## src/rtl/pool_pkg.sv

```systemverilog
// Shared constants for the 2x2 pooling stream: mode encoding and accumulator sizing.
package pool_pkg;

  localparam logic POOL_AVG = 1'b0;
  localparam logic POOL_MAX = 1'b1;

  // Sum of four DATA_W-bit samples needs two guard bits.
  function automatic int acc_w(input int data_w);
    return data_w + 2;
  endfunction

endpackage

```

## src/rtl/pool2d_stream_if.sv

```systemverilog
// Pixel-in / pooled-pixel-out stream bundle with mode select; master drives pixels, slave is the pooler.
interface pool2d_stream_if #(
  parameter int DATA_W = 16
);

  logic                     mode;
  logic signed [DATA_W-1:0] in_data;
  logic                     in_valid;
  logic                     in_ready;
  logic signed [DATA_W-1:0] out_data;
  logic                     out_valid;
  logic                     out_ready;
  logic                     out_last;

  modport master (
    output mode, in_data, in_valid, out_ready,
    input  in_ready, out_data, out_valid, out_last
  );

  modport slave (
    input  mode, in_data, in_valid, out_ready,
    output in_ready, out_data, out_valid, out_last
  );

endinterface

```

## src/rtl/pool_combine.sv

```systemverilog
// Two-operand combine, purely combinational: sign-extended sum (avg) or signed maximum (max).
// Result is one bit wider than the operands so the sum never overflows.
module pool_combine
  import pool_pkg::*;
#(
  parameter int W = 16
) (
  input  logic                mode,
  input  logic signed [W-1:0] a,
  input  logic signed [W-1:0] b,
  output logic signed [W:0]   y
);

  always_comb begin
    y = '0;
    if (mode == POOL_MAX) begin
      y = (a > b) ? {a[W-1], a} : {b[W-1], b};
    end else begin
      y = {a[W-1], a} + {b[W-1], b};
    end
  end

endmodule

```

## src/rtl/pool2d_stream.sv

```systemverilog
// 2x2 stride-2 avg/max pooling over a raster pixel stream; output registered, 1 cycle after the completing beat.
// Backpressure: in_ready = !out_valid || out_ready, so a stalled output stalls the input with no loss.
module pool2d_stream
  import pool_pkg::*;
#(
  parameter int DATA_W = 16,
  parameter int WIDTH  = 28,
  parameter int HEIGHT = 28
) (
  input logic            clk,
  input logic            rst_n,
  pool2d_stream_if.slave bus
);

  localparam int CW = $clog2(WIDTH);
  localparam int RW = $clog2(HEIGHT);
  localparam int LW = (CW > 1) ? CW - 1 : 1;
  localparam int HW = DATA_W + 1;
  localparam int VW = acc_w(DATA_W);

  logic [CW-1:0]            col;
  logic [RW-1:0]            row;
  logic [LW-1:0]            col_half;
  logic signed [DATA_W-1:0] pair;
  logic                     mode_q;
  logic signed [HW-1:0]     lbuf [WIDTH/2];
  logic signed [HW-1:0]     lb_rd;
  logic signed [HW-1:0]     h_res;
  logic signed [VW-1:0]     v_res;
  logic signed [DATA_W-1:0] pooled;
  logic signed [DATA_W-1:0] out_q;
  logic                     valid_q;
  logic                     last_q;
  logic                     in_ready;
  logic                     accept;
  logic                     col_end;
  logic                     row_end;
  logic                     frame_start;

  assign in_ready    = !valid_q || bus.out_ready;
  assign accept      = bus.in_valid && in_ready;
  assign col_end     = (col == CW'(WIDTH - 1));
  assign row_end     = (row == RW'(HEIGHT - 1));
  assign frame_start = (col == '0) && (row == '0);
  assign col_half    = LW'(col >> 1);
  assign lb_rd       = lbuf[col_half];

  pool_combine #(.W(DATA_W)) u_horiz (
    .mode (mode_q),
    .a    (pair),
    .b    (bus.in_data),
    .y    (h_res)
  );

  pool_combine #(.W(HW)) u_vert (
    .mode (mode_q),
    .a    (lb_rd),
    .b    (h_res),
    .y    (v_res)
  );

  // Arithmetic shift floors toward -inf, matching the required average rounding.
  assign pooled = (mode_q == POOL_MAX) ? DATA_W'(v_res) : DATA_W'(v_res >>> 2);

  always_ff @(posedge clk) begin
    if (!rst_n) begin
      col     <= '0;
      row     <= '0;
      pair    <= '0;
      mode_q  <= POOL_AVG;
      out_q   <= '0;
      valid_q <= 1'b0;
      last_q  <= 1'b0;
    end else begin
      if (accept) begin
        if (frame_start) mode_q <= bus.mode;
        if (!col[0]) pair <= bus.in_data;
        if (col_end) begin
          col <= '0;
          row <= row_end ? '0 : row + 1'b1;
        end else begin
          col <= col + 1'b1;
        end
      end
      // A new result may land in the same cycle the old one leaves: no bubble.
      if (accept && row[0] && col[0]) begin
        out_q   <= pooled;
        valid_q <= 1'b1;
        last_q  <= row_end && col_end;
      end else if (bus.out_ready) begin
        valid_q <= 1'b0;
      end
    end
  end

  // Line buffer has no reset so it maps onto distributed RAM.
  always_ff @(posedge clk) begin
    if (accept && !row[0] && col[0]) lbuf[col_half] <= h_res;
  end

  assign bus.in_ready  = in_ready;
  assign bus.out_data  = out_q;
  assign bus.out_valid = valid_q;
  assign bus.out_last  = last_q;

endmodule

```

## src/flat_wrapper.sv

```systemverilog
// flat-port wrapper written by rule: the top's interface ports become plain ports
module pool2d_stream_flat import pool_pkg::*;
#(
  parameter int DATA_W = 16,
  parameter int WIDTH  = 28,
  parameter int HEIGHT = 28
)
  (clk, rst_n, bus_mode, bus_in_data, bus_in_valid, bus_out_ready, bus_in_ready, bus_out_data, bus_out_valid, bus_out_last);
  pool2d_stream_if #(.DATA_W(DATA_W)) bus_i ();
  input logic clk;
  input logic rst_n;
  input wire logic [$bits(bus_i.mode)-1:0] bus_mode;
  input wire logic [$bits(bus_i.in_data)-1:0] bus_in_data;
  input wire logic [$bits(bus_i.in_valid)-1:0] bus_in_valid;
  input wire logic [$bits(bus_i.out_ready)-1:0] bus_out_ready;
  output wire logic [$bits(bus_i.in_ready)-1:0] bus_in_ready;
  output wire logic [$bits(bus_i.out_data)-1:0] bus_out_data;
  output wire logic [$bits(bus_i.out_valid)-1:0] bus_out_valid;
  output wire logic [$bits(bus_i.out_last)-1:0] bus_out_last;
  assign bus_i.mode = bus_mode;
  assign bus_i.in_data = bus_in_data;
  assign bus_i.in_valid = bus_in_valid;
  assign bus_i.out_ready = bus_out_ready;
  assign bus_in_ready = bus_i.in_ready;
  assign bus_out_data = bus_i.out_data;
  assign bus_out_valid = bus_i.out_valid;
  assign bus_out_last = bus_i.out_last;
  pool2d_stream #(.DATA_W(DATA_W), .WIDTH(WIDTH), .HEIGHT(HEIGHT)) u_core (.clk(clk), .rst_n(rst_n), .bus(bus_i));
endmodule
```

## config.mk

```make
export PLATFORM = ihp-sg13g2
export DESIGN_NAME = pool2d_stream_flat
export DESIGN_NICKNAME = d
export VERILOG_FILES = /design/src/rtl/pool_pkg.sv /design/src/rtl/pool2d_stream_if.sv /design/src/rtl/pool_combine.sv /design/src/rtl/pool2d_stream.sv /design/src/flat_wrapper.sv
export SDC_FILE = /design/constraint.sdc
export NUM_CORES = 1
export LEC_CHECK = 0
export ABC_AREA = 1
export BUFFER_PORTS_ARGS = -buffer_cell sg13g2_buf_4
export CORE_UTILIZATION = 50
export CTS_CLUSTER_SIZE = 5
export DETAILED_ROUTE_END_ITERATION = 10
export MAX_ROUTING_LAYER = Metal4
export PLACE_DENSITY = 0.68
export SYNTH_ARGS = -nofsm -noshare
export SYNTH_HDL_FRONTEND = slang
export SYNTH_SLANG_ARGS = --single-unit
```

## constraint.sdc

```tcl
create_clock -name clk -period 6.1 [get_ports clk]
set_input_delay 1.22 -clock clk [delete_from_list [all_inputs] [get_ports clk]]
set_output_delay 1.22 -clock clk [all_outputs]
set_load 0.02 [all_outputs]
```

## ihp-sg13g2_excerpts/config.mk

```make
# Some lines of ihp-sg13g2/config.mk
# A value set with ?= is a default, which the design's own settings replace.
export DONT_USE_CELLS += \
sg13g2_lgcp_1 \
sg13g2_sighold \
sg13g2_slgcp_1 \
sg13g2_dfrbp_2
export IO_PLACER_V ?= Metal2
export IO_PLACER_H ?= Metal3
export MIN_ROUTING_LAYER    ?= Metal2
export MAX_ROUTING_LAYER    ?= Metal5
```

## ihp-sg13g2_excerpts/tech.lef

```lef
# Some lines of ihp-sg13g2/lef/sg13g2_tech.lef
LAYER Metal1
  TYPE ROUTING ;
  DIRECTION HORIZONTAL ;
  PITCH 0.42 ;
  WIDTH 0.16 ;
END Metal1
LAYER Metal2
  TYPE ROUTING ;
  DIRECTION VERTICAL ;
  PITCH 0.48 ;
  WIDTH 0.20 ;
END Metal2
LAYER Metal3
  TYPE ROUTING ;
  DIRECTION HORIZONTAL ;
  PITCH 0.42 ;
  WIDTH 0.20 ;
END Metal3
LAYER Metal4
  TYPE ROUTING ;
  DIRECTION VERTICAL ;
  PITCH 0.48 ;
  WIDTH 0.20 ;
END Metal4
LAYER Metal5
  TYPE ROUTING ;
  DIRECTION HORIZONTAL ;
  PITCH 0.42 ;
  WIDTH 0.20 ;
END Metal5
# Some lines of ihp-sg13g2/lef/sg13g2_stdcell.lef
SITE CoreSite
  CLASS CORE ;
  SIZE 0.48 BY 3.78 ;
END CoreSite
```

## ihp-sg13g2_excerpts/setRC.tcl

```tcl
# Some lines of ihp-sg13g2/setRC.tcl
# kohm/um and pF/um, for estimates until the routed wires are extracted.
set_layer_rc -layer Metal2 -resistance 2.53519E-03 -capacitance 1.69121E-04
set_layer_rc -layer Metal3 -resistance 1.54329E-03 -capacitance 1.82832E-04
set_layer_rc -layer Metal4 -resistance 6.31424E-04 -capacitance 1.66454E-04
set_layer_rc -layer Metal5 -resistance 6.84051E-04 -capacitance 8.57431E-05
set_wire_rc -signal -resistance 2.07259E-03 -capacitance 1.73072E-04
set_wire_rc -clock -resistance 2.48603E-03 -capacitance 1.44812E-04
```

## ihp-sg13g2_excerpts/cells.lib

```liberty
/* An excerpt, not the whole library; the values are those that the flow read. Cells: for some kinds
   of gate, the type with the most total area after synthesis (run 1). It also covers part of the
   worst setup path after layout (run 1). Delay tables are given for some arcs of that path, cut to
   the rows and columns near its slews and loads. Of an arc's conditions, only those that set its
   delay on the path are kept. Other cells, attributes and tables are omitted. */
/* ihp-sg13g2/lib/sg13g2_stdcell_typ_1p20V_25C.lib */
library (sg13g2_stdcell_typ_1p20V_25C) {
  delay_model : table_lookup;
  capacitive_load_unit (1,pf);
  leakage_power_unit : "1pW";
  time_unit : "1ns";
  voltage_unit : "1V";
  input_threshold_pct_fall : 50;
  input_threshold_pct_rise : 50;
  nom_temperature : 25;
  nom_voltage : 1.2;
  output_threshold_pct_fall : 50;
  output_threshold_pct_rise : 50;
  slew_lower_threshold_pct_fall : 20;
  slew_lower_threshold_pct_rise : 20;
  slew_upper_threshold_pct_fall : 80;
  slew_upper_threshold_pct_rise : 80;
  operating_conditions (sg13g2_stdcell_typ_1p20V_25C) {
    process : 1;
    temperature : 25;
    voltage : 1.2;
  }
  lu_table_template (TIMING_DELAY_7x7ds1) {
    variable_1 : input_net_transition;
    variable_2 : total_output_net_capacitance;
  }
  cell (sg13g2_a21oi_1) {
    area : 9.072;
    cell_leakage_power : 114.477;
    pin (Y) {
      direction : "output";
      function : "!((A1*A2)+B1)";
    }
    pin (A1) {
      direction : "input";
      capacitance : 0.00301392;
      rise_capacitance : 0.00298592;
      fall_capacitance : 0.00304192;
    }
    pin (A2) {
      direction : "input";
      capacitance : 0.00304949;
      rise_capacitance : 0.00309582;
      fall_capacitance : 0.00300316;
    }
    pin (B1) {
      direction : "input";
      capacitance : 0.00287829;
      rise_capacitance : 0.0029488;
      fall_capacitance : 0.00280779;
    }
  }
  cell (sg13g2_a22oi_1) {
    area : 10.8486;
    pin (Y) {
      direction : "output";
      function : "!((A1*A2)+(B1*B2))";
      timing () {
        related_pin : "B2";
        timing_sense : negative_unate;
        timing_type : combinational;
        when : "(A1 * !A2)";
        cell_rise (TIMING_DELAY_7x7ds1) {
          index_1 ("0.0966, 0.174");
          index_2 ("0.001, 0.0234");
          values ( \
            "0.0767183, 0.216653", \
            "0.0944001, 0.250369" \
          );
        }
        cell_fall (TIMING_DELAY_7x7ds1) {
          index_1 ("0.174, 0.3294");
          index_2 ("0.001, 0.0234");
          values ( \
            "0.0741788, 0.206527", \
            "0.0935818, 0.263053" \
          );
        }
      }
    }
    pin (A1) {
      direction : "input";
      capacitance : 0.00310361;
      rise_capacitance : 0.00308057;
      fall_capacitance : 0.00312665;
    }
    pin (A2) {
      direction : "input";
      capacitance : 0.00309569;
      rise_capacitance : 0.00314706;
      fall_capacitance : 0.00304433;
    }
    pin (B1) {
      direction : "input";
      capacitance : 0.00303787;
      rise_capacitance : 0.00317505;
      fall_capacitance : 0.0029007;
    }
    pin (B2) {
      direction : "input";
      capacitance : 0.00301539;
      rise_capacitance : 0.00307879;
      fall_capacitance : 0.002952;
    }
  }
  cell (sg13g2_buf_4) {
    area : 14.5152;
    pin (X) {
      direction : "output";
      function : "A";
      timing () {
        related_pin : "A";
        timing_sense : positive_unate;
        timing_type : combinational;
        cell_rise (TIMING_DELAY_7x7ds1) {
          index_1 ("0.0186, 0.0966, 0.174");
          index_2 ("0.001, 0.0936");
          values ( \
            "0.0708627, 0.146472", \
            "0.112562, 0.189354", \
            "0.142069, 0.221334" \
          );
        }
      }
    }
    pin (A) {
      direction : "input";
      capacitance : 0.00370215;
      rise_capacitance : 0.0038592;
      fall_capacitance : 0.00354511;
    }
  }
  cell (sg13g2_dfrbpq_1) {
    area : 48.9888;
    cell_leakage_power : 510.516;
    pin (Q) {
      direction : "output";
      function : "IQ";
    }
    pin (CLK) {
      direction : "input";
      capacitance : 0.00276968;
      rise_capacitance : 0.00296935;
      fall_capacitance : 0.00253673;
    }
    pin (D) {
      direction : "input";
      capacitance : 0.00141962;
      rise_capacitance : 0.00140953;
      fall_capacitance : 0.00142972;
    }
    pin (RESET_B) {
      direction : "input";
      capacitance : 0.00508666;
      rise_capacitance : 0.00509659;
      fall_capacitance : 0.00507838;
    }
    ff (IQ,IQN) {
      clear : "RESET_B'";
      clocked_on : "CLK";
      next_state : "D";
    }
  }
  cell (sg13g2_inv_1) {
    area : 5.4432;
    pin (Y) {
      direction : "output";
      function : "!(A)";
      timing () {
        related_pin : "A";
        timing_sense : negative_unate;
        timing_type : combinational;
        cell_rise (TIMING_DELAY_7x7ds1) {
          index_1 ("0.0966, 0.174");
          index_2 ("0.039, 0.0648, 0.108");
          values ( \
            "0.172342, 0.243951, 0.363448", \
            "0.211237, 0.285953, 0.405855" \
          );
        }
      }
    }
    pin (A) {
      direction : "input";
      capacitance : 0.00286745;
      rise_capacitance : 0.0029192;
      fall_capacitance : 0.00281571;
    }
  }
  cell (sg13g2_nand2_2) {
    area : 10.8864;
    pin (Y) {
      direction : "output";
      function : "!(A*B)";
      timing () {
        related_pin : "A";
        timing_sense : negative_unate;
        timing_type : combinational;
        cell_rise (TIMING_DELAY_7x7ds1) {
          index_1 ("0.0186, 0.0966");
          index_2 ("0.001, 0.0468");
          values ( \
            "0.0204448, 0.0866931", \
            "0.0389719, 0.129352" \
          );
        }
      }
    }
    pin (A) {
      direction : "input";
      capacitance : 0.00559162;
      rise_capacitance : 0.00568422;
      fall_capacitance : 0.00549903;
    }
    pin (B) {
      direction : "input";
      capacitance : 0.00571313;
      rise_capacitance : 0.00595231;
      fall_capacitance : 0.00547395;
    }
  }
  cell (sg13g2_nor2_1) {
    area : 7.2576;
    cell_leakage_power : 82.9235;
    pin (Y) {
      direction : "output";
      function : "!(A+B)";
    }
    pin (A) {
      direction : "input";
      capacitance : 0.00304068;
      rise_capacitance : 0.00301218;
      fall_capacitance : 0.00306918;
    }
    pin (B) {
      direction : "input";
      capacitance : 0.00291906;
      rise_capacitance : 0.00299277;
      fall_capacitance : 0.00284534;
    }
  }
  cell (sg13g2_xor2_1) {
    area : 14.5152;
    pin (X) {
      direction : "output";
      function : "(A^B)";
      timing () {
        related_pin : "B";
        timing_sense : positive_unate;
        timing_type : combinational;
        when : "!A";
        cell_rise (TIMING_DELAY_7x7ds1) {
          index_1 ("0.0186, 0.0966");
          index_2 ("0.001, 0.0234");
          values ( \
            "0.0748588, 0.203347", \
            "0.106176, 0.236836" \
          );
        }
      }
    }
    pin (A) {
      direction : "input";
      capacitance : 0.00574527;
      rise_capacitance : 0.00581365;
      fall_capacitance : 0.00567688;
    }
    pin (B) {
      direction : "input";
      capacitance : 0.00513561;
      rise_capacitance : 0.00521677;
      fall_capacitance : 0.00505445;
    }
  }
}
```

### After elaboration in Yosys (flattened, before gate mapping)

Memory sizes are Yosys's and may differ from the RTL's. A register that Yosys moved wholly into a read port is not among the register bits.
Cells that the tools add are included.

| operators by class | value |
|---|---|
| order comparisons | 2 |
| shifts and indexed selects | 0 |
| $add $sub $neg | 4 |
| bitwise logic cells | 1 |
| multiplexer cells | 13 |
| $mul | 0 |
| equal/unequal tests | 2 |
| reductions and logical operators | 16 |
| divide/modulo/power cells | 0 |

Operator list:

| cell | number |
|---|---|
| $mux W18 | 2 |
| $mux W17 | 2 |
| $add A17 B17 Y18 | 1 |
| $add A16 B16 Y17 | 1 |
| $gt A17 B17 Y1 | 1 |
| $gt A16 B16 Y1 | 1 |
| $mux W16 | 1 |
| $add A5 B1 Y5 const B | 2 |
| $eq A5 B5 Y1 const B | 2 |
| $logic_not A5 Y1 | 2 |
| $mux W5 | 2 |
| $mux W4 | 2 |
| $logic_and A1 B1 Y1 | 7 |
| $reduce_and A2 Y1 | 3 |
| $mux W1 | 4 |
| $logic_not A1 Y1 | 2 |
| $reduce_bool A2 Y1 | 1 |
| $logic_or A1 B1 Y1 | 1 |
| $not A1 Y1 | 1 |

| word-level totals | value |
|---|---|
| bits in read-only memories | 0 |
| output and inout bits | 19 |
| latch bits | 0 |
| memory bits (writable) | 238 |
| logic and storage cells | 46 |
| register bits | 45 |
| memories kept | 1 |
| input bits | 21 |

Memory list:

| name | depth | width | read ports | clocked after Yosys merged registers in | wr ports | line | RTL |
|---|---|---|---|---|---|---|---|
| u_core.lbuf | 14 | 17 | 1 | 1 | 1 | pool2d_stream.sv:26 | `logic signed [HW-1:0] lbuf [WIDTH/2];` |

### Depth between registers and ports, before layout

Gate-level depths: netlist (run 1).

| depth | value |
|---|---|
| word-level depth | 7 |
| mapped depth | 45 |
| depth with buffers taken out | 44 |

### By module

From an unflattened synthesis (run 1), not the netlist that was laid out.

| unflattened totals | value |
|---|---|
| cells, all modules | 2,181 |
| area, all modules | 30,659.6 um^2 |

By module, submodules not included:

| module | area each (um^2) | instances | cells an instance | sequential area each (um^2) |
|---|---|---|---|---|
| pool2d_stream | 26,749.7 | 1 | 1,725 | 14,059.8 |
| pool_combine (u_core.u_vert) | 2,019.4 | 1 | 239 | 0.0 |
| pool_combine (u_core.u_horiz) | 1,890.5 | 1 | 217 | 0.0 |

### Least setup slack after synthesis (run 1)

Ideal clock, no wire load.

| timing path | value |
|---|---|
| path type | input port to flip-flop |
| start point | in bus_in_data[13] |
| end point | reg u_core.out_q[14] (netlist: u_core.bus.out_data[14]) |
| buffers on the path | 4 |
| data required time | 5,979 ps |
| setup time | 121 ps |
| stages on the path | 33 |
| data arrival time | 3,655 ps |
| path slack | 2,324 ps |
| path through | buf_4 xor2_1 nor3_2 nand3_1 nor2_2 nor2b_1 nor2_2 nand2_2 buf_8 buf_8 inv_2 buf_2 a21oi_1 o21ai_1 nand2_1 inv_2 nand2_1 nor2b_2 nand3_1 nand2_2 nand3_1 nand2_2 nand3_1 nand2_2 nand3_1 nand2_2 nand3_1 nand2_2 nand2_2 nand2_2 a21oi_2 nor3_2 nor2_2 |

| on the way | value |
|---|---|
| word-level cells in the longest chain between the ends | 7 |
| elaborated cells on any way between the ends | 9 |
| those cells by class | 2 x add/sub; 2 x order compare; 5 x mux |

Ends and longest elaborated chain:

| item | line | RTL |
|---|---|---|
| from (decl) | flat_wrapper.sv:13 | `input wire logic [$bits(bus_i.in_data)-1:0] bus_in_data;` |
| $gt A16 B16 Y1 | pool_combine.sv:17 | `y = (a > b) ? {a[W-1], a} : {b[W-1], b};` |
| $mux W17 | pool_combine.sv:17 |  |
| $mux W17 * | pool_combine.sv:16 | `if (mode == POOL_MAX) begin` |
| $gt A17 B17 Y1 | pool_combine.sv:17 |  |
| $mux W18 | pool_combine.sv:17 |  |
| $mux W18 * | pool_combine.sv:16 |  |
| $mux W16 * | pool2d_stream.sv:63 | `assign pooled = (mode_q == POOL_MAX) ? DATA_W'(v_res) : DATA_W'(v_res >>> 2);` |
| to (signal assigned) | pool2d_stream.sv:87 | `out_q <= pooled;` |
| to (decl) | pool2d_stream.sv:31 | `logic signed [DATA_W-1:0] out_q;` |

Every way passes the cells marked *; elsewhere a longest branch is shown, timed or not.
A chain may end at the register's enable or synchronous reset.

### Final worst setup path (run 1)

| timing path | value |
|---|---|
| start point | in bus_in_data[1] |
| end point | reg u_core.out_q[4] (netlist: u_core.bus.out_data[4]) |

Same word-level chain as after synthesis.

### Cells and area after synthesis (run 1), for the excerpt's cell types

Instances and area:

| cell | number | total area (um^2) |
|---|---|---|
| dfrbpq_1 | 287 | 14,059.8 |
| a21oi_1 | 398 | 3,610.7 |
| nor2_1 | 306 | 2,220.8 |
| inv_1 | 162 | 881.8 |
| nand2_2 | 39 | 424.6 |
| buf_4 | 11 | 159.7 |
| xor2_1 | 9 | 130.6 |
| a22oi_1 | 8 | 86.8 |
| types not in the excerpt (24) | 835 | 7,137.8 |
| total | 2,055 | 28,712.6 |

### Worst setup path after layout (run 1), arc by arc

Loads are pin plus wire capacitance. Wire resistance can move a delay away from a plain table lookup.

| start of the path | value |
|---|---|
| path type | input port to flip-flop |
| input arrival | 1.2200 ns |

Arc by arc:

| cell | pins | transitions | wire delay to the input (ns) | input slew (ns) | fanout | load capacitance (pF) | arc delay (ns) |
|---|---|---|---|---|---|---|---|
| buf_4 | A -> X | rise -> rise | 0.0001 | 0.0002 | 6 | 0.0285 | 0.0832 |
| xor2_1 | B -> X | rise -> rise | 0.0004 | 0.0431 | 3 | 0.0189 | 0.1877 |
| nand2_2 | A -> Y | rise -> fall | 0.0002 | 0.1789 | 3 | 0.0125 | 0.0979 |
| nand2_1 | A -> Y | fall -> rise | 0.0001 | 0.0723 | 1 | 0.0069 | 0.0579 |
| nand2_2 | A -> Y | rise -> fall | 0.0001 | 0.0488 | 2 | 0.0103 | 0.0578 |
| nand2_2 | A -> Y | fall -> rise | 0.0001 | 0.0460 | 3 | 0.0181 | 0.0548 |
| nand2_2 | A -> Y | rise -> fall | 0.0003 | 0.0542 | 1 | 0.0065 | 0.0505 |
| nand2_2 | A -> Y | fall -> rise | 0.0001 | 0.0503 | 3 | 0.0150 | 0.0512 |
| nand2_2 | A -> Y | rise -> fall | 0.0001 | 0.0481 | 2 | 0.0072 | 0.0503 |
| nand2_1 | A -> Y | fall -> rise | 0.0000 | 0.0501 | 1 | 0.0064 | 0.0489 |
| nand2_2 | A -> Y | rise -> fall | 0.0001 | 0.0467 | 3 | 0.0160 | 0.0707 |
| nand2_2 | A -> Y | fall -> rise | 0.0002 | 0.0615 | 1 | 0.0084 | 0.0434 |
| [... 14 more ...] | -- | -- | -- | -- | -- | -- | -- |
| a22oi_1 | B2 -> Y | fall -> rise | 0.0004 | 0.1332 | 2 | 0.0116 | 0.1546 |
| nand2_2 | A -> Y | rise -> fall | 0.0000 | 0.1410 | 5 | 0.0256 | 0.1276 |
| inv_1 | A -> Y | fall -> rise | 0.0006 | 0.1049 | 8 | 0.0489 | 0.2032 |
| a22oi_1 | B2 -> Y | rise -> fall | 0.0003 | 0.2050 | 1 | 0.0036 | 0.0946 |
| nand2_1 | B -> Y | fall -> rise | 0.0000 | 0.0830 | 1 | 0.0033 | 0.0558 |
| nand2_1 | A -> Y | rise -> fall | 0.0000 | 0.0394 | 1 | 0.0069 | 0.0623 |
| nand2_2 | A -> Y | fall -> rise | 0.0001 | 0.0526 | 3 | 0.0154 | 0.0527 |
| nand2_2 | A -> Y | rise -> fall | 0.0001 | 0.0481 | 7 | 0.0374 | 0.1216 |
| buf_1 | A -> X | fall -> fall | 0.0005 | 0.1324 | 8 | 0.0424 | 0.1940 |
| a21oi_1 | A1 -> Y | fall -> rise | 0.0008 | 0.1366 | 1 | 0.0033 | 0.0950 |
| nand2_1 | A -> Y | rise -> fall | 0.0000 | 0.0682 | 1 | 0.0091 | 0.0830 |
| a21oi_2 | A1 -> Y | fall -> rise | 0.0001 | 0.0688 | 1 | 0.0035 | 0.0661 |

| at the end point | value |
|---|---|
| data arrival time | 4.3677 ns |
| data required time | 6.3671 ns |
| path slack | 1.9994 ns |

==> impl_metrics.toml, run 1 <==
[layout]
num_antenna_cells = 0
nets = 2502
fin_util_pct = 61.4
fill_cells = 3035
regArea_sq_um = 14100
area_growth_pct = 21.7
multi_input_area_sq_um = 12200
drive_above_1_share_pct = 7.44

[worst_setup_path]
path_class = "in -> reg"
cp_max_fo = 8
crit_path_start = "bus_in_data[1]"
rr_worst_depth = 28
cp.arrival_ns = 4.37
crit_path_start_kind = "input pin"
cp_slowest_cell = "inv_1"
slowest_delay_ns = 0.20
crit_family = "simple AND/OR/NAND/NOR gates"
crit_required_ns = 6.37
crit_top_cell = "nand2_2"
rrSetupSlack_ns = 2.56
worst-path-stages = 38
cp-end-kind = "register"
critPathBufInv = 3

[hold_path]
min_path_type = "reg -> reg"
hold_path_depth = 2
min_from = "u_core.lbuf[12][1]$_DFFE_PP_"

[die]
num_rows = 63
die_h_microns = 275
ios = 40
die-area_sq_um = 75400
taps = 0
core-area_sq_um = 56900
initial_core_util_pct = 50.4
die_width_microns = 275

[logic_synthesis]
syn_area_sq_um = 28700
syn_inst = 2055
ys_types = 32
synthFlopType = "dfrbpq_1"
synthTopCellsByArea = "dfrbpq_1 (49%), a21oi_1 (13%), nor2_1 (7.7%)"
synth-warning-count = 1
synth_seq_cells = 287
yosysSeqAreaShare_pct = 49.0
netlist_top_cells_count = "a21oi_1 (398), nor2_1 (306), dfrbpq_1 (287), nand2_1 (278), nand3_1 (183)"
yosysTopAreaCellShare_pct = 49.0
synth_most_common_cell = "a21oi_1"
avgSynthCellArea_sq_um = 14.0
yosysTopAreaCell = "dfrbpq_1"

[drt]
drc = 0
vias = 14400
via_per_inst = 5.78
wl_per_cell_microns = 23.3
ant_nets = 0
initialDrtViolationCount = 712
routed_wl_microns = 58000
firstDrtPassIters = 5

[global_routing]
grt.overflow.total = 0
grt_pass1_vias = 14500
grt_pass1_wl_microns = 92800
use_metal2_pct = 24.6
metal3_usage_pct = 16.5
grt_use_total_pct = 14.0
grt.metal4_usage_pct = 0.0453
antenna_found_initial = 0
grt_busiest_layer = "Metal2"
grt_max_degree = 17

[sta]
hold_violations = 0
tightest_slew_ns = 0.313
period_share_pct = 67.2
rsz0062_at_grt = "no"
finalSetupViolations = 0
tns_ns = 0
fmax_mhz = 244
relSlewSlack_pct = 87.5
finalClockSkew_ns = 0.00806
maxSlewViolCount = 0
final.min_clock_period_ns = 4.10
fanout_violations = 1

[clocking]
postCtsSetupBuffers = 0
ctsResizeCount = 0
insertion_delay_ns = 0.39
cts_root_buf = "buf_8"
cts_hold_buf = 0
cts_buffer_depth = 3
clk_pin_slew_ns = 0.02
clock-sinks = 287
h-tree-depth = 4
cts_tree = "done"
cts_buffers = 75

[power_and_ir_drop]
p_total_mw = 6.14
power_density_nw_per_um2 = 176
ir_drop_mv = 8.39
p_leak_nw = 1570

[place]
port_buffers = 39
hpwl_microns = 44100
gp_congestion = 0.598

[run_status]
status = "finished, violations left"
violations = "max-fanout violations"

[run]
maxCapViolCount = 0
-- cells in the final DEF, fill, tap and decap left out, drive strengths merged, types with 21 or more instances in the layout --
cell type and n:
o21ai 127, inv 172, tiehi 287, nand3 183
nor3 21, nor2 311, a21oi 405, dfrbpq 287
buf 307, nand2 317
-- registers in the layout, summed over array words and instances (netlist names), named ones only --
signal,flops
u_core.lbuf,238
u_core.bus.out_data,16
u_core.pair,16
u_core.col,5
u_core.row,5
u_core.bus.out_last,1
u_core.bus.out_valid,1
u_core.mode_q,1
-- logic make-up after synthesis --
logic type / synth area share, %
DFF: 49.0
other: 0.0253
xor gates and xnor gates: 0.859
and+or+nand+nor: 24.2
buffers and inverters: 8.38
AOI/OAI and AO/OA: 17.5
muxes: 0.0632
-- tightest hold or removal path, stage by stage, from the launching register on --
cell and delay (ns):
dfrbpq_1 0.17, nor2_1 0.06, a21oi_1 0.03
-- per-layer routing --
metal,vias to the layer above,wire length [microns]
Metal1,7536,-
Metal4,0,1440
Metal2,6559,30300
Metal5,-,0
Metal3,284,26300
-- per-stage QoR --
| stage | cell area, sq um | hold slack (ns) | cells | worst slack (ns) |
|---|---|---|---|---|
| 4_1_cts | 34900 | 0.301 | 2486 | 2.07 |
| 5_1_grt | 34900 | 0.311 | 2486 | 1.63 |
| 3_5_place_dp | 31300 | 0.293 | 2404 | 1.68 |
| 2_1_floorplan | 30800 | 0.281 | 2341 | 2.32 |
| 3_3_place_gp | 31300 | 0.291 | 2404 | 1.76 |
| 6_report | 34900 | 0.300 | 2486 | 2.00 |
-- layout make-up --
cell class,instances,share of cell area (%)
repair buffers,225,5.48
multi-input cells,1433,35.0
clock buffers,82,10.5
inverters,172,2.75
flip-flops and latches,287,40.2
tie cells,287,5.96
-- worst paths after layout --
path | to
worst max register to register | u_core.bus.out_data[15]$_SDFFE_PN0P_
worst min register to register | u_core.lbuf[12][1]$_DFFE_PP_
worst max-delay path | u_core.bus.out_data[4]$_SDFFE_PN0P_
worst min-delay path | u_core.lbuf[12][1]$_DFFE_PP_
-- report_power, final --
| part | total (mW) | switching (mW) | internal (mW) |
|---|---|---|---|
| Clock | 2.65 | 0.732 | 1.92 |
| Sequential | 2.75 | 0.0441 | 2.70 |
| Combinational | 0.734 | 0.504 | 0.230 |
| Total | 6.14 | 1.28 | 4.85 |
Power figures use the tool's default switching activity.
==> inputs of run 2 (changes only) <==
Settings changed: PLACE_DENSITY 0.68 to 0.71.
Clock period 6.1 ns to 3.6 ns, I/O delays scaled along.
==> run 2 against run 1 <==
Compared with the run above:
- the flow still finishes with violations (max-fanout violations)
- power grew 71%
- sequential share of layout area is 0.44 points lower
- cell count is 1.8% higher
- combinational power is 83% higher
- die area did not move
- via count rose by 1.9%
- global-route usage rose by 0.44 points
==> impl_metrics.toml, run 2 (synthesis results as in run 1) <==
[worst_setup_path]
crit_path_start = "bus_in_data[13]"
crit_top_cell = "nand2_2"
cp.arrival_ns = 3.64
cp-end-kind = "register"
slowest_delay_ns = 0.26
crit_required_ns = 3.87
path_class = "in -> reg"
crit_path_start_kind = "input pin"
cp_max_fo = 7
cp_slowest_cell = "nor4_1"

[power_and_ir_drop]
power_density_nw_per_um2 = 297
p_leak_nw = 1570
p_int_mw = 8.29
pwr-share-comb_pct = 12.8
switching_share_pct = 21.0
p_clk_share_pct = 42.9
power.switching_mw = 2.21
ir_drop_mv = 7.12
p_seq_share_pct = 44.4

[hold_path]
min_from = "u_core.lbuf[1][10]$_DFFE_PP_"
min_path_type = "reg -> reg"

[drt]
drc = 0
wl_per_cell_microns = 23.8
ant_nets = 0
via_per_inst = 5.79
firstDrtPassIters = 5
initialDrtViolationCount = 769
routed_wl_microns = 60100
vias = 14700

[layout]
fin_cells = 2530
finalInstanceArea_sq_um = 35300
regMostFlops = "u_core.lbuf"
largest_register_ffs = 238
area_growth_pct = 23.0
drive_above_1_share_pct = 7.71
final_cell_mix = "a21oi_1 (398), nor2_1 (305), dfrbpq_1 (287), tiehi (287), nand2_1 (276)"
nets = 2546
num_antenna_cells = 0
layout_commonest_cell = "a21oi_1"

[run_status]
violations = "max-fanout violations"
status = "finished, violations left"

[place]
place_area_sq_um = 31500
port_buffers = 39
gp_congestion = 0.582
dp_cells = 2436
hpwl_microns = 45300

[clocking]
clock-sinks = 287
h-tree-depth = 4
cts_tree = "done"
insertion_delay_ns = 0.39
clk_pin_slew_ns = 0.02
cts_root_buf = "buf_8"
cts_buffers = 75
cts_hold_buf = 0
cts_buffer_depth = 3

[die]
die-area_sq_um = 75400
num_rows = 63
taps = 0
die_width_microns = 275
ios = 40
die_h_microns = 275
core-area_sq_um = 56900
initial_core_util_pct = 50.4

[global_routing]
grt.overflow.total = 0
grt_max_degree = 17
antenna_found_initial = 0
grt_pass1_vias = 14900
grt_use_total_pct = 14.4
grt_pass1_wl_microns = 95500

[sta]
relSlewSlack_pct = 78.8
hold_violations = 0
rsz0062_at_grt = "no"
finalClockSkew_ns = 0.00819
holdWs_ns = 0.299
period_share_pct = 93.6
maxSlewViolCount = 0
finalSetupViolations = 0
final.min_clock_period_ns = 3.37
fanout_violations = 1
fmax_mhz = 297
tightest_slew_ns = 0.531

[run]
maxCapViolCount = 0
## run 2: changes by cell type in the layout (fill, tap and decap cells not counted)
cell,delta
buf_1,+37
buf_2,+3
buf_4,+2
buf_8,+2
nand2_1,-2
nand2_2,+2
nor2_1,-1
nor2_2,+1
## run 2: final timing paths
kind,slack [ns],to,cells past startpoint
setup / recovery,0.23,u_core.bus.out_data[11]$_SDFFE_PN0P_,28
hold reg to reg,0.30,u_core.lbuf[1][10]$_DFFE_PP_,2
hold / removal,0.30,u_core.lbuf[1][10]$_DFFE_PP_,2
setup reg to reg,0.35,u_core.bus.out_data[11]$_SDFFE_PN0P_,22
## run 2: layer usage
layer	part of all wire, %	routed length, microns	track usage (%)
Metal5	0	0	-
Metal4	3.4	2050	0.164
Metal3	45	27100	17.1
Metal2	52	31000	25.1
## run 2: power by group through the flow
stage	clock network (mW)	registers, mW	logic, mW
after floorplan	0	4.65	0.949
after global placement	0	4.68	1.25
after detailed placement	0	4.68	1.28
after CTS	4.52	4.66	1.29
after global routing	4.66	4.67	1.50
final	4.50	4.66	1.34
## run 2: timing repair
action | 4_1_cts | 5_1_grt
setup buffers | 0 | 13
resized for setup | 0 | 3
endpoints found under the hold margin | 0 | 0
setup endpoints to repair | 0 | 15
## run 2: area by class of cell
class                      count  area [sq um]
fill                        2987         21600
clock buffer                  82          3680
tie                          287          2080
sequential                   287         14100
multi-input combinational   1433         12300
timing repair buffer         269          2290
inverter                     172           962
## run 2: per-stage QoR
step                      setup WS [ns]  power, mW  utilization [%]  setup TNS (ns)
after floorplan                   0.324       5.60                -               0
after global placement           0.0117       5.92             55.4               0
after detailed placement         -0.108       5.96             55.4           -1.27
after CTS                         0.313       10.5             61.9               0
after global routing            0.00393       10.8             62.0               0
final                             0.232       10.5             62.0               0
## run 2: worst max-delay path, delay by kind of cell
kind            cells  cell delay [ns]
xor+xnor            1             0.13
simple gates       15             1.80
buf+inv             7             0.66
compound gates      5             0.34
==> inputs of run 3 (changes only) <==
Settings changed: CELL_PAD_IN_SITES_DETAIL_PLACEMENT from default to 1, CELL_PAD_IN_SITES_GLOBAL_PLACEMENT from default to 2, CORE_UTILIZATION 50 to 44, PLACE_DENSITY 0.71 to default, PLACE_DENSITY_LB_ADDON from default to 0.1.
Clock period 3.6 ns to 4.2 ns, I/O delays scaled along.
==> run 3 against run 2 <==
Compared with the run above:
- the run still ends with max-fanout violations unresolved
- hold slack better by 0.0020 ns
- global-route usage grew 0.22 points
- critical endpoint is now u_core.bus.out_data[3]$_SDFFE_PN0P_
- routed wire length up 12%
- register-to-register slack improved by 0.32 ns
- combinational power is 17% lower
- largest cell class unchanged
- core utilization is 7.9 points lower
- clock skew rose by 0.0016 ns
==> impl_metrics.toml, run 3 (synthesis results as in run 1) <==
[drt]
via_per_inst = 5.75
wl_metal2_microns = 35700
ant_nets = 0
initialDrtViolationCount = 652
vias = 14300
routed_wl_microns = 67200
wl_metal4_microns = 868
wl_per_cell_microns = 27.0
drc = 0
firstDrtPassIters = 5
wl_metal3_microns = 30600

[worst_setup_path]
path_class = "in -> reg"
cp.arrival_ns = 4.05
crit_top_cell = "nand2_2"
crit_path_start_kind = "input pin"
cp_max_fo = 8
cp_slowest_cell = "xor2_1"
crit_required_ns = 4.47
slowest_delay_ns = 0.22
cp-end-kind = "register"

[clocking]
cts_root_buf = "buf_8"
postCtsSetupBuffers = 0
cts_hold_buf = 0
h-tree-depth = 4
ctsResizeCount = 0
cts_buffer_depth = 3
clk_pin_slew_ns = 0.02
cts_tree = "done"
clock-sinks = 287
cts_buffers = 75
insertion_delay_ns = 0.40

[die]
taps = 0
num_rows = 67
die_h_microns = 290
initial_core_util_pct = 44.5
ios = 40
die-area_sq_um = 84400
die_width_microns = 290
core-area_sq_um = 64600

[sta]
tns_ns = 0
tightest_slew_ns = 0.548
rsz0062_at_grt = "no"
holdWs_ns = 0.301
fanout_violations = 1
maxSlewViolCount = 0
finalSetupViolations = 0
finalClockSkew_ns = 0.00980
hold_violations = 0
relSlewSlack_pct = 78.1
period_share_pct = 90.0
fmax_mhz = 265
final.min_clock_period_ns = 3.78

[place]
port_buffers = 39
gp_congestion = 0.565
dp_cells = 2406
hpwl_microns = 51100

[layout]
fin_cells = 2488
final_cell_mix = "a21oi_1 (398), nor2_1 (306), dfrbpq_1 (287), tiehi (287), nand2_1 (278)"
num_antenna_cells = 0
multi_input_area_sq_um = 12200
fill_cells = 4521
regMostFlops = "u_core.lbuf"
nets = 2504
regArea_sq_um = 14100
layout_commonest_cell = "a21oi_1"
drive_above_1_share_pct = 7.56
area_growth_pct = 21.8
largest_register_ffs = 238
fin_util_pct = 54.2

[power_and_ir_drop]
power_density_nw_per_um2 = 257
p_leak_nw = 1800
p_total_mw = 8.99
ir_drop_mv = 5.68

[run]
maxCapViolCount = 0

[run_status]
violations = "max-fanout violations"
status = "finished, violations left"

[global_routing]
grt.overflow.total = 0
grt_pass1_wl_microns = 106000
grt_max_degree = 17
grt_pass1_vias = 15700
grt_use_total_pct = 14.6
antenna_found_initial = 0

[hold_path]
min_path_type = "reg -> reg"
[run 3: changes by cell type in the layout (fill, tap and decap cells not counted), sizes merged]
cell,before,now
buf,351,309
[run 3: final cells by class]
| class | count | share of cell area (%) |
|---|---|---|
| clock buffers | 82 | 10.5 |
| tie cells | 287 | 5.96 |
| multi-input cells | 1433 | 35.0 |
| flip-flops and latches | 287 | 40.2 |
| inverters | 172 | 2.75 |
| repair buffers | 227 | 5.55 |
[run 3: worst paths after layout]
kind / slack, ns / from / to / cells past startpoint
hold reg to reg: 0.30 / u_core.lbuf[12][10]$_DFFE_PP_ / u_core.lbuf[12][10]$_DFFE_PP_ / 2
setup reg to reg: 0.67 / register / u_core.bus.out_data[3]$_SDFFE_PN0P_ / 27
setup / recovery: 0.42 / bus_in_data[1] / u_core.bus.out_data[3]$_SDFFE_PN0P_ / 38
hold / removal: 0.30 / u_core.lbuf[12][10]$_DFFE_PP_ / u_core.lbuf[12][10]$_DFFE_PP_ / 2
[run 3: layer usage]
layer | share of wire (%) | track usage [%]
Metal4 | 1.3 | 0
Metal2 | 53 | 25.5
Metal3 | 46 | 17.5
Metal5 | 0 | -
[run 3: critical path: cells and delay by family]
family / cells / cell delay (ns)
buffers and inverters: 2 / 0.29
and+or+nand+nor: 32 / 2.38
AOI/OAI and AO/OA: 3 / 0.32
xor gates and xnor gates: 1 / 0.22
[run 3: through the flow]
stage | worst slack [ns] | cell area (sq um)
global placement | 0.104 | 31300
finish | 0.421 | 35000
CTS | 0.463 | 35000
detailed placement | 0.0661 | 31300
floorplan | 0.804 | 30800
global route | 0.0843 | 35000
[run 3: power breakdown]
group / internal (mW) / switching, mW / total [mW]
logic: 0.337 / 0.770 / 1.11
clock network: 2.79 / 1.10 / 3.90
registers: 3.92 / 0.0647 / 3.99
